`src/rtl/rocket_tlm_master.sv`:
```
// ---------------------------------------------------------------------------
// rocket_tlm_master
//
// Rocket-side master for the Gtclk/Invload serial telemetry link. It loads
// the FE board shifter with an active-low Invload pulse. It clocks the word
// out with a slow gated clock and samples the returned data line. It then
// deserialises each word and counts a fixed-length frame.
//
// Ports:
//   clk50       in   single clock domain
//   rst         in   synchronous active-high reset
//   start       in   one-cycle frame request (only honoured in IDLE)
//   abort       in   terminates a frame in progress
//   serial_in   in   asynchronous data from the FE board
//   gtclk       out  registered gated clock toward the FE board
//   invload     out  registered active-low load toward the FE board
//   busy        out  high whenever the sequencer is not idle
//   word_out    out  last received word (MSB received first)
//   word_valid  out  one-cycle strobe qualifying word_out / word_idx
//   word_idx    out  0-based position of word_out inside the frame
//   frame_done  out  one-cycle strobe at normal frame completion
//   frame_sum   out  16-bit running word sum of the frame
//
// Configuration macro: ROCKET_TLM_MASTER_CHKSUM_EN
//   defined   -> frame_sum accumulates the words accepted in the frame
//   undefined -> frame_sum is constant zero and no accumulator exists
// ---------------------------------------------------------------------------
module rocket_tlm_master #(
  parameter int WORD_BITS   = 10,
  parameter int FRAME_WORDS = 52,
  parameter int HALF_CYC    = 8,
  parameter int LOAD_CYC    = 8,
  parameter int GAP_CYC     = 16,
  localparam int IDX_W      = (FRAME_WORDS > 1) ? $clog2(FRAME_WORDS) : 1
) (
  input  logic                 clk50,
  input  logic                 rst,
  input  logic                 start,
  input  logic                 abort,
  input  logic                 serial_in,
  output logic                 gtclk,
  output logic                 invload,
  output logic                 busy,
  output logic [WORD_BITS-1:0] word_out,
  output logic                 word_valid,
  output logic [IDX_W-1:0]     word_idx,
  output logic                 frame_done,
  output logic [15:0]          frame_sum
);

  localparam int MAX_CYC = (HALF_CYC > LOAD_CYC) ?
                           ((HALF_CYC > GAP_CYC) ? HALF_CYC : GAP_CYC) :
                           ((LOAD_CYC > GAP_CYC) ? LOAD_CYC : GAP_CYC);
  localparam int CNT_W   = $clog2(MAX_CYC + 1);
  localparam int BIT_W   = $clog2(WORD_BITS + 1);

  localparam logic [CNT_W-1:0] LOAD_LAST = CNT_W'(LOAD_CYC - 1);
  localparam logic [CNT_W-1:0] HALF_LAST = CNT_W'(HALF_CYC - 1);
  localparam logic [CNT_W-1:0] GAP_LAST  = CNT_W'(GAP_CYC - 1);
  localparam logic [BIT_W-1:0] BIT_LAST  = BIT_W'(WORD_BITS - 1);
  localparam logic [IDX_W-1:0] WORD_LAST = IDX_W'(FRAME_WORDS - 1);

  typedef enum logic [2:0] {
    IDLE, LOAD, BIT_LO, BIT_HI, STORE, GAP, DONE
  } state_t;

  state_t               state_q;
  logic                 sync1_q, sync2_q;
  logic [CNT_W-1:0]     cnt_q;
  logic [BIT_W-1:0]     bitCnt_q;
  logic [IDX_W-1:0]     wordCnt_q;
  logic [WORD_BITS-1:0] shift_q;
  logic                 gtclk_q, invload_q;
  logic [WORD_BITS-1:0] wordOut_q;
  logic                 wordValid_q;
  logic [IDX_W-1:0]     wordIdx_q;
  logic                 frameDone_q;
`ifdef ROCKET_TLM_MASTER_CHKSUM_EN
  logic [15:0]          sum_q;
`endif

  // Whole sequencer: synchroniser, phase counters, link pins and the
  // per-word / per-frame result registers. Link pins are set on the edge
  // that enters a state so they are glitch-free and aligned with it.
  // An abort leaves every result register holding its last value.
  always_ff @(posedge clk50) begin
    if (rst) begin
      state_q     <= IDLE;
      sync1_q     <= 1'b0;
      sync2_q     <= 1'b0;
      cnt_q       <= '0;
      bitCnt_q    <= '0;
      wordCnt_q   <= '0;
      shift_q     <= '0;
      gtclk_q     <= 1'b0;
      invload_q   <= 1'b1;
      wordOut_q   <= '0;
      wordValid_q <= 1'b0;
      wordIdx_q   <= '0;
      frameDone_q <= 1'b0;
`ifdef ROCKET_TLM_MASTER_CHKSUM_EN
      sum_q       <= '0;
`endif
    end else begin
      sync1_q     <= serial_in;
      sync2_q     <= sync1_q;
      wordValid_q <= 1'b0;
      frameDone_q <= 1'b0;
      cnt_q       <= cnt_q + CNT_W'(1);
      if (abort && state_q != IDLE) begin
        state_q   <= IDLE;
        gtclk_q   <= 1'b0;
        invload_q <= 1'b1;
      end else begin
        case (state_q)
          IDLE: begin
            // start together with abort is treated as no request
            if (start && !abort) begin
              state_q   <= LOAD;
              cnt_q     <= '0;
              wordCnt_q <= '0;
              invload_q <= 1'b0;
`ifdef ROCKET_TLM_MASTER_CHKSUM_EN
              sum_q     <= '0;
`endif
            end
          end
          LOAD: begin
            if (cnt_q == LOAD_LAST) begin
              state_q   <= BIT_LO;
              cnt_q     <= '0;
              bitCnt_q  <= '0;
              invload_q <= 1'b1;
            end
          end
          BIT_LO: begin
            // sample at the end of the low phase so the slave's output
            // has had HALF_CYC cycles to settle through both synchronisers
            if (cnt_q == HALF_LAST) begin
              shift_q <= {shift_q[WORD_BITS-2:0], sync2_q};
              state_q <= BIT_HI;
              cnt_q   <= '0;
              gtclk_q <= 1'b1;
            end
          end
          BIT_HI: begin
            if (cnt_q == HALF_LAST) begin
              cnt_q    <= '0;
              gtclk_q  <= 1'b0;
              bitCnt_q <= bitCnt_q + BIT_W'(1);
              state_q  <= (bitCnt_q == BIT_LAST) ? STORE : BIT_LO;
            end
          end
          STORE: begin
            wordOut_q   <= shift_q;
            wordIdx_q   <= wordCnt_q;
            wordValid_q <= 1'b1;
`ifdef ROCKET_TLM_MASTER_CHKSUM_EN
            sum_q       <= sum_q + 16'(shift_q);
`endif
            state_q     <= GAP;
            cnt_q       <= '0;
          end
          GAP: begin
            if (cnt_q == GAP_LAST) begin
              cnt_q <= '0;
              if (wordCnt_q == WORD_LAST) begin
                state_q <= DONE;
              end else begin
                wordCnt_q <= wordCnt_q + IDX_W'(1);
                state_q   <= LOAD;
                invload_q <= 1'b0;
              end
            end
          end
          DONE: begin
            frameDone_q <= 1'b1;
            state_q     <= IDLE;
          end
          default: begin
            state_q   <= IDLE;
            gtclk_q   <= 1'b0;
            invload_q <= 1'b1;
          end
        endcase
      end
    end
  end

  assign gtclk      = gtclk_q;
  assign invload    = invload_q;
  assign busy       = (state_q != IDLE);
  assign word_out   = wordOut_q;
  assign word_valid = wordValid_q;
  assign word_idx   = wordIdx_q;
  assign frame_done = frameDone_q;
`ifdef ROCKET_TLM_MASTER_CHKSUM_EN
  assign frame_sum  = sum_q;
`else
  assign frame_sum  = '0;
`endif

endmodule
```
`config.mk`:
```
export PLATFORM = ihp-sg13g2
export DESIGN_NAME = rocket_tlm_master
export DESIGN_NICKNAME = d
export VERILOG_FILES = /design/src/rtl/rocket_tlm_master.sv
export SDC_FILE = /design/constraint.sdc
export NUM_CORES = 1
export LEC_CHECK = 0
export BUFFER_PORTS_ARGS = -buffer_cell sg13g2_buf_2
export CAP_MARGIN = 10
export CORE_MARGIN = 20
export CORE_UTILIZATION = 51
export DETAILED_ROUTE_END_ITERATION = 6
export PLACE_DENSITY = 0.81
export SLEW_MARGIN = 20
export SYNTH_ARGS = -nofsm -noshare
export SYNTH_HDL_FRONTEND = slang
export SYNTH_SLANG_ARGS = --single-unit
export TNS_END_PERCENT = 10
```
`constraint.sdc`:
```
create_clock -name clk50 -period 1.15 [get_ports clk50]
set_input_delay 0.23 -clock clk50 [delete_from_list [all_inputs] [get_ports clk50]]
set_output_delay 0.23 -clock clk50 [all_outputs]
set_load 0.1 [all_outputs]
```
Word-level counts from Yosys, hierarchy flattened. Index checks and enable logic that the tools add are counted.

Bits in registers: 50. Bits in latches: 0. Bits in writable memories: 0. Bits in read-only memories: 0. Input bits: 5. Word-level logic and storage cells: 82. Memories kept: 0.

Add/sub/neg operators: 3. Multiply operators: 0. Divide/modulo/power cells: 0. Order comparisons: 0. Equal/unequal tests: 16. Shift operators: 0. Multiplexer cells: 29. Bitwise gates (word level): 3. Reduce and logical (&&, ||, !) cells: 18.

Operators with widths (number): 2-to-1 mux 3 bit (7); 2-to-1 mux 5 bit (4); one-hot mux 5 bit (4 select lines) (1); 2-to-1 mux 6 bit (3); one-hot mux 3 bit (6 select lines) (1); AND reduction 5 bit (3); != test 2 bit (second input constant) (6); one-hot mux 6 bit (2 select lines) (1); == test 3 bit (second input constant) (3); 2-to-1 mux 4 bit (2); one-hot mux 4 bit (2 select lines) (1); 2-to-1 mux 1 bit (7); adder 6 x 1 -> 6 bit (second input constant) (1); == test 3 x 2 -> 1 bit (second input constant) (2); == test 6 bit (second input constant) (1); AND reduction 3 bit (2); adder 5 x 1 -> 5 bit (second input constant) (1); == test 5 x 3 -> 1 bit (second input constant) (1); == test 5 x 4 -> 1 bit (second input constant) (1); OR reduction 5 bit (1); adder 4 x 1 -> 4 bit (second input constant) (1); == test 4 bit (second input constant) (1); one-hot mux 1 bit (4 select lines) (1); AND reduction 4 bit (1); 12 further kinds (16).

Logic depth before layout (Yosys ltp). Gate-level depths: netlist of the first run.

Word-level depth: 5. Depth in mapped cells: 7. Gate-level depth less buffers: 5.

Worst setup path before layout of the first run. Ideal clock, no wire load.

Path kind: reg2reg. Start point: register state_q[1]. End point: register invload_q (netlist: invload). Library setup time: 122 ps. Arrival: 1281 ps. Required time: 1028 ps. Setup slack: -253 ps. Stages on the path, launching flop included: 7. Buffers on the path: 1. Cell sequence: dfrbpq_1 -> buf_8 -> nor2_1 -> nand2_1 -> a21oi_1 -> nand2b_1 -> mux2_1.

Elaborated cells on any way between the ends: 18.

RTL lines: start, declared (line 67) `state_t state_q;`; start signal, assigned (line 151) `state_q <= (bitCnt_q == BIT_LAST) ? STORE : BIT_LO;`; nonzero test 3 bit; named net busy (line 43) `output logic busy,`; logical AND 1 bit (line 110) `if (abort && state_q != IDLE) begin`; OR reduction 2 bit (no line); end signal, assigned (line 113) `invload_q <= 1'b1;`; end signal, assigned (line 122) `invload_q <= 1'b0;`; end signal, assigned (line 133) `invload_q <= 1'b1;`; end, declared (line 73) `logic gtclk_q, invload_q;`.

The timed path passes the listed nets, and every way through them passes these cells. A chain may end at the register's enable or synchronous reset.

Worst setup path in the final report of the first run.
Start point: register cnt_q[2]. End point: register state_q[2].

Cells in the longest elaborated chain, start to end: 3. Elaborated cells on any way between the ends: 7.

RTL lines: start, declared (line 69) `logic [CNT_W-1:0] cnt_q;`; start signal, assigned (line 109) `cnt_q <= cnt_q + CNT_W'(1);`; == test 5 x 4 -> 1 bit / == test 5 x 3 -> 1 bit (equally long branches); != test 2 bit (no line); AND reduction 5 bit (no line) (*).

Mark *: on every way between the ends. The rest lies on a longest branch, timed or not.

==> results.md, run 1 <==
Status:
- The run finished, with violations left.
- The checks that failed: negative setup slack.

Clock tree:
- The number of buffers inserted by hold repair at cts is 0.
- The clock passes through at most 2 buffers.
- The number of clock sinks is 50.
- The clock tree from TritonCTS is built.
- Clock-pin slew was measured on the worst setup and hold paths at around 50 ps.
- The count of H-tree levels built during CTS is 3.
- The number of CTS-inserted buffers is 9.
- The later-pin clock latency in the skew report is approximately 240 ps.
- The cell sitting at the root of the clock tree is a buf_4.

Timing:
- Static timing analysis puts the maximum clock frequency at between 800 and 900 MHz.
- The setup skew after layout is between 7 and 8 ps.
- For the pin with the worst max-slew slack, the measured transition is approximately 230 ps.
- The number of max-slew violations in the final report is 0.
- Once routing completed, OpenROAD measured the worst setup slack at -47.3 ps.
- The number of failing hold endpoints at the final stage is 0.
- The number of max-fanout violations in the final report is 0.
- The final count of negative-setup-slack endpoints is 3.
- The final period demand of the worst path is between 1000 and 1500 ps.
- The post-route fraction of the period consumed by the critical path is 104%.
- The worst pin sits at a relative slew slack of between 90 and 100%.
- Setup repair after global routing could not meet its margin everywhere.

Routing:
- For this block, the initial DRC count from the detailed router was 120.
- The total routed wire length on the Metal2 layer is roughly 4300 µm.
- The routed via count divided by cell count is between 5 and 6.
- The average wire per cell in the routed design is roughly 20 µm.
- The pre-antenna-repair detailed-routing pass consisted of 4 iterations.
- The final layout contains routed wiring with a total length of 8360 µm.
- The final route contains approximately 2,300 vias.
- The total length of routed Metal4 wires is between 400 and 500 µm.
- The routed design uses 3650 µm of Metal3 wire.
- In the routed design, unresolved DRC markers number 0.
- The number of nets with antenna violations after detailed routing is 0.

Global routing:
- The total routing resource utilization after global routing is 6.27%.
- The most utilized layer in the global route result is Metal2.
- Global routing used less than 1% of the available Metal4 tracks.
- The global-route Metal2 utilization is 16.0%.
- The via count of the first global-routing pass is roughly 2,300.
- The initial antenna violation count is 0.
- The total overflow reported by the global router is 0.
- Global routing used roughly a tenth of the available Metal3 tracks.
- Entering global routing, the biggest net connects 9 pins.
- The first global-routing pass estimated ~14,000 µm of wire.

Place:
- The HPWL after detailed placement is ~6500 µm.
- The port buffer count is 25.
- Summing all placed instances gives a cell area of between 5000 and 6000 µm².
- The cell count after placement is a little under 400.
- The routability congestion estimate is 0.507.

Die:
- The die covers between 15,000 and 20,000 µm².
- The floorplan has 24 rows.
- The total number of tap cells is 0.
- The die width is about 140 µm.
- The placeable core region is 8750 µm².
- The die is 137 µm tall.
- For this design the top-level I/O count stands at 42.
- The initial utilization of the core area, before any placement, comes to 54.8%.

Pwr:
- The leakage power is slightly above 200 nW.
- Dividing total power by cell area gives a power density of roughly 690 nW/µm².
- The maximum resistive drop on vdd is a little over 0.008 V.
- The total power of the final layout is between 4 and 5 mW.

Critical path:
- The critical path required time is around 1300 ps.
- The highest fanout seen on the critical path is 3.
- The type of destination of the critical path is a register.
- The signal on the critical path passes through nand3_1, buf_1, or3_1, a221oi_1, buf_1, nand3_1, a21oi_1.
- The cell type of the slowest stage on the worst timing path is a221oi_1.
- STA classifies the critical path startpoint as a register.
- The worst setup path is of the reg -> reg kind.
- At the worst endpoint, the arrival time is about 1300 ps.
- The largest incremental delay on the critical path is around 220 ps.

Logic synthesis:
- The biggest area contributor in the post-synthesis netlist is dfrbpq_1.
- After synthesis, the mean cell area works out to ~16 µm².
- The count of warnings emitted by yosys is 1.
- The cell area after synthesis is approximately 4800 µm².
- The count of different cell masters after synthesis is 33.
- Synthesis handed over a netlist of between 200 and 300 instances.
- The top cell type by area accounts for 51.1% of the synthesized area.
- Counting flops and latches in the post-synthesis netlist gives 50.
- The share of the Yosys chip area taken by registers is 51.1%.
- Sorting the synthesized cells by area gives the leading types as dfrbpq_1 (51%), nand2_1 (7.1%), a21oi_1 (6.8%).

Final layout:
- The repair_antennas step left the layout with diodes totalling 0.
- The post-layout net count is ~420.
- After routing the design area is 5840 µm².
- The layout overhead on the synthesized area is 21.7%.
- The filler cell count in the final layout is ~450.
- The number of standard cells in the layout, taps in and fillers out is approximately 420.
- In the final layout, the share of cells above drive strength 1 is 13.4%.

Run:
- The number of maximum-capacitance violations is 0.

Worst hold path:
- The worst min-delay path category is in -> reg.
[power breakdown]
group          switching (mW)  internal, mW  total (mW)
combinational           0.560         0.323       0.883
sequential             0.0411          2.43        2.47
clock                   0.393         0.304       0.697
total                   0.994          3.06        4.05
[kinds of logic after synthesis]
group / Yosys count / share of synthesized area, %
other cells: 2 / 0.303
mux: 13 / 4.92
simple gates: 131 / 24.0
compound gates: 60 / 12.2
xor+xnor: 2 / 0.605
flops: 50 / 51.1
buf+inv: 39 / 6.89
[synthesized netlist by cell type]
| cell | count |
|---|---|
| a21o_1 | 6 |
| a21oi_1 | 36 |
| a221oi_1 | 3 |
| a22oi_1 | 1 |
| and2_1 | 6 |
| and3_1 | 1 |
| and4_1 | 3 |
| and4_2 | 1 |
| buf_1 | 27 |
| buf_2 | 1 |
| buf_4 | 3 |
| buf_8 | 2 |
| dfrbpq_1 | 50 |
| inv_1 | 5 |
| inv_2 | 1 |
| mux2_1 | 13 |
| nand2_1 | 47 |
| nand2b_1 | 4 |
| nand3_1 | 11 |
| nand3b_1 | 4 |
| nand4_1 | 2 |
| nor2_1 | 16 |
| nor2b_1 | 22 |
| nor3_1 | 3 |
| nor3_2 | 2 |
| nor4_1 | 6 |
| o21ai_1 | 14 |
| or2_1 | 1 |
| or3_1 | 2 |
| tiehi | 1 |
| tielo | 1 |
| xnor2_1 | 1 |
| xor2_1 | 1 |
[placed cells by master, fill, tap and decap left out, types with 2 or more instances in the layout]
master	synthesis	routed
dfrbpq_1	50	45
nor3_1	3	3
nand2_1	47	46
a221oi_1	3	3
nor4_1	6	5
or3_1	2	2
nand3b_1	4	4
tiehi	1	50
a21o_1	6	6
and2_1	6	6
buf_2	1	27
tielo	1	16
nand3_1	11	11
o21ai_1	14	14
nor2b_2	0	3
nor2_1	16	16
buf_4	3	12
nor3_2	2	2
nand2b_1	4	4
nor2b_1	22	19
inv_1	5	11
a21oi_1	36	35
dfrbpq_2	0	5
buf_1	27	43
mux2_1	13	13
nand4_1	2	2
and4_1	3	3
[sequential cells by signal (all words and copies together), names as in the netlist]
name and flops:
invload 1, word_idx 6, shift_q 10, word_out 10
frame_done 1, wordCnt_q 6, word_valid 1, cnt_q 5
state_q 3, sync2_q 1, sync1_q 1, gtclk 1
bitCnt_q 4
[cell type report]
type	count	area, µm²	share of cell area [%]
Sequential cell	50	2460	42.1
Clock inverter	6	32.7	0.560
Timing Repair Buffer	75	670	11.5
Tie cell	66	479	8.21
Multi-Input combinational cell	206	2030	34.8
Clock buffer	9	131	2.24
Inverter	6	34.5	0.591
[through the flow]
| stage | hold slack, ps | setup slack, ps | util (%) | TNS [ps] |
|---|---|---|---|---|
| after floorplan | 246 | 12.5 | - | 0 |
| after global placement | 248 | 24.2 | 63.8 | 0 |
| after detailed placement | 250 | -29.2 | 63.8 | -74.1 |
| after CTS | 123 | -7.53 | 65.9 | -11.5 |
| after global routing | 108 | -111 | 66.7 | -1050 |
| final | 137 | -47.3 | 66.7 | -105 |
[final timing paths]
check / from / end / slack, ps / depth (start not counted)
max: cnt_q[2] / state_q[2] / -50 / 7
min: serial_in / sync1_q / 140 / 2
max reg2reg: cnt_q[2] / state_q[2] / -50 / 7
min reg2reg: sync1_q / sync2_q / 260 / 1
[metal layers]
layer | up-vias | part of all wire, %
Metal5 | - | 0.084
Metal4 | 2 | 5.4
Metal3 | 85 | 44
Metal2 | 981 | 51
Metal1 | 1206 | -
[critical path: cells and delay by family, from the launching register on]
family                 cells  cell delay (ps)
and+or+nand+nor            3              360
buffers and inverters      2              230
DFF                        1              200
AOI/OAI and AO/OA          2              290
[repair_timing]
action / in CTS / in global routing
gates resized for setup: 3 / 10
setup buffers: 2 / 4
endpoints found under the setup margin: 13 / 24
pin swaps: 2 / 6
Power figures use the tool's default switching activity.
==> inputs of run 2 (changes only) <==
--- a/config.mk
+++ b/config.mk
@@ -7,10 +7,12 @@
 export LEC_CHECK = 0
 export BUFFER_PORTS_ARGS = -buffer_cell sg13g2_buf_2
 export CAP_MARGIN = 10
+export CELL_PAD_IN_SITES_DETAIL_PLACEMENT = 0
+export CELL_PAD_IN_SITES_GLOBAL_PLACEMENT = 1
 export CORE_MARGIN = 20
-export CORE_UTILIZATION = 51
+export CORE_UTILIZATION = 41
 export DETAILED_ROUTE_END_ITERATION = 6
-export PLACE_DENSITY = 0.81
+export PLACE_DENSITY = 0.82
 export SLEW_MARGIN = 20
 export SYNTH_ARGS = -nofsm -noshare
 export SYNTH_HDL_FRONTEND = slang
==> results.md, run 2 (synthesis results as in run 1) <==
Routing:
- The routed via count divided by cell count came to 5.15 (-5.3%).
- The count of routing violations after the opening detailed-route iteration is 82 (-32%).
- The DRC violation count after routing was 0 (unchanged).
- The average wire per cell in the routed design is 19.1 µm (-4.5%).
- The wire length reported by the detailed router is 7940 µm (-5.0%).
- The number of nets with antenna violations after detailed routing is 0 (unchanged).
- The number of detailed-routing iterations run before antenna repair came to 4 (unchanged).
- The total vias in the final route is 2,143 (-5.8%).

Critical path:
- The worst setup path is launched from a register.
- The critical path required time is 1250 ps (-20 ps).
- The worst-case reg-to-reg path depth came to 6 (-1).
- The signal arrival time at the worst endpoint is 1230 ps (-90 ps).
- The destination of the worst register-to-register timing path is shift_q[6].
- The highest fanout seen on the critical path is 8 (+5).
- The kind of critical path is reg -> reg.
- The type of destination of the critical path is a register.
- The reg2reg setup slack is 20 ps (+70 ps).
- The startpoint of the lowest-slack register-to-register path is cnt_q[0].

Clock tree:
- The count of H-tree levels built during CTS is 3 (unchanged).
- The clock input transition at the sequential cells of the worst setup and hold paths is 50 ps (about the same).
- The root buffer cell chosen for the clock tree is buf_4.
- The number of CTS-inserted buffers was 9 (unchanged).
- The later-pin clock latency in the skew report is 240 ps (about the same).
- The clock tree from TritonCTS is built.
- The number of buffers inserted by hold repair at cts is 0 (unchanged).
- The number of clock sinks is 50 (unchanged).
- The maximum buffer depth of the clock tree is 2 (unchanged).

Status:
- The run finished with clean final reports.

Timing:
- The number of max-slew violations in the final report is 0 (unchanged).
- The transition time at the pin with the least slew margin is 219 ps (-10.7 ps).
- The setup skew after layout was 12.2 ps (+4.58 ps).
- The maximum clock frequency came to 886 MHz (+6.0%).
- The number of failing hold endpoints at the final stage is 0 (unchanged).
- The final period demand of the worst path came to 1130 ps (-68.1 ps).
- The final count of negative-setup-slack endpoints is 0 (-3).
- The headroom to the max-slew limit was 91.3% (+0.43 points).
- The number of max-fanout violations in the final report is 0 (unchanged).
- The post-route fraction of the period consumed by the critical path is 98.2% (-5.9 points).
- The worst hold slack after final layout is 147 ps (+10.1 ps).
- The worst setup slack after layout came to 20.7 ps (+68.1 ps).
- Setup repair after global routing could not meet its margin everywhere.

Place:
- The worst slack at placement is 11.6 ps (+40.8 ps).
- The HPWL after detailed placement is 6380 µm (-1.6%).
- The routability congestion estimate is 0.499 (-1.5%).
- The port buffer count is 25 (unchanged).

Global routing:
- The via count of the first global-routing pass is 2,237 (-1.8%).
- The total overflow reported by the global router came to 0 (unchanged).
- The global-route wire length before repair is 12,800 µm (-5.8%).
- The largest net degree at the start of global routing is 9 (unchanged).
- The total routing resource utilization after global routing is 5.12% (-1.2 points).
- The initial antenna violation count is 0 (unchanged).

Die:
- The placeable core region was 11,000 µm² (+25%).
- The die area is 21,900 µm² (+17%).
- The height of the chip is 148 µm (+8.2%).
- The number of core rows is 27 (+13%).
- The total number of tap cells is 0 (unchanged).
- The number of top-level pins came to 42 (unchanged).
- The starting density of the core is 43.7% (-11 points).
- The die width was 148 µm (+8.2%).

Pwr:
- The power per unit of standard cell area came to 692 nW/µm² (-0.41%).
- The total power of the final layout is 4.03 mW (-0.59%).
- The maximum resistive drop on vdd is 0.00731 V (-11%).
- The leakage power was 341 nW (+65%).

Final layout:
- The share of the core filled with cells came to 53.1% (-14 points).
- The post-layout net count is 417 (-0.48%).
- The count of inserted antenna diode cells was 0 (unchanged).
- The top cell types in the final layout, fill and taps aside, are tiehi (50), nand2_1 (46), dfrbpq_1 (43).
- The leading cell type in the layout, fill and taps excluded is tiehi.
- The area growth from synthesis to layout is 21.5%.
- The fraction of layout cells with a size suffix above 1 is 15.4% (+2.0 points).

Worst hold path:
- The worst hold path cell count was 2 (unchanged).
- The worst hold path begins at serial_in.
- The worst hold path belongs to the class in -> reg.
- For hold timing, the worst endpoint is sync1_q.

Run:
- The number of maximum-capacitance violations is 0 (unchanged).
run 2: critical path: stages (launching register included):
cell,delay [ps]
dfrbpq_2,200
nand3_1,140
nor3_2,140
nand3_1,170
buf_8,130
mux2_1,130
nor2b_1,100
run 2: stage by stage:
stage	setup TNS, ps	std cells	cell area (µm²)
3_5_place_dp	0	396	5570
3_3_place_gp	0	396	5570
4_1_cts	0	412	5740
2_1_floorplan	0	361	5270
5_1_grt	-823	416	5830
6_report	0	416	5830
run 2: area by class of cell:
cell class	instances	area, µm²
sequential	50	2460
inverter	6	34.5
timing repair buffer	73	650
clock inverter	6	32.7
tie	66	479
multi-input combinational	206	2040
clock buffer	9	131
fill	651	5150
run 2: timing repair:
item,4_1_cts,5_1_grt
cloned,0,0
endpoints found under the setup margin,2,26
pin swaps,2,7
setup buffers,1,4
resized for setup,2,18
run 2: metal layers:
| metal | vias up | routed length [µm] | global-route usage, % |
|---|---|---|---|
| Metal1 | 1201 | - | - |
| Metal2 | 909 | 4110 | 12.3 |
| Metal3 | 33 | 3710 | 8.61 |
| Metal4 | 0 | 124 | 0 |
| Metal5 | - | 0 | 0 |
run 2: worst max path at each step:
stage,startpoint,end,slack (ps)
after floorplan,cnt_q[0],state_q[2],10
after global placement,abort,wordCnt_q[2],40
after detailed placement,cnt_q[2],state_q[2],10
after CTS,state_q[2],busy,4
after global routing,cnt_q[0],shift_q[1],-80
final,cnt_q[0],shift_q[6],20
run 2: power by group:
group,total [mW],switching [mW],internal [mW]
clock,0.688,0.384,0.304
combinational,0.858,0.543,0.315
sequential,2.48,0.0490,2.43
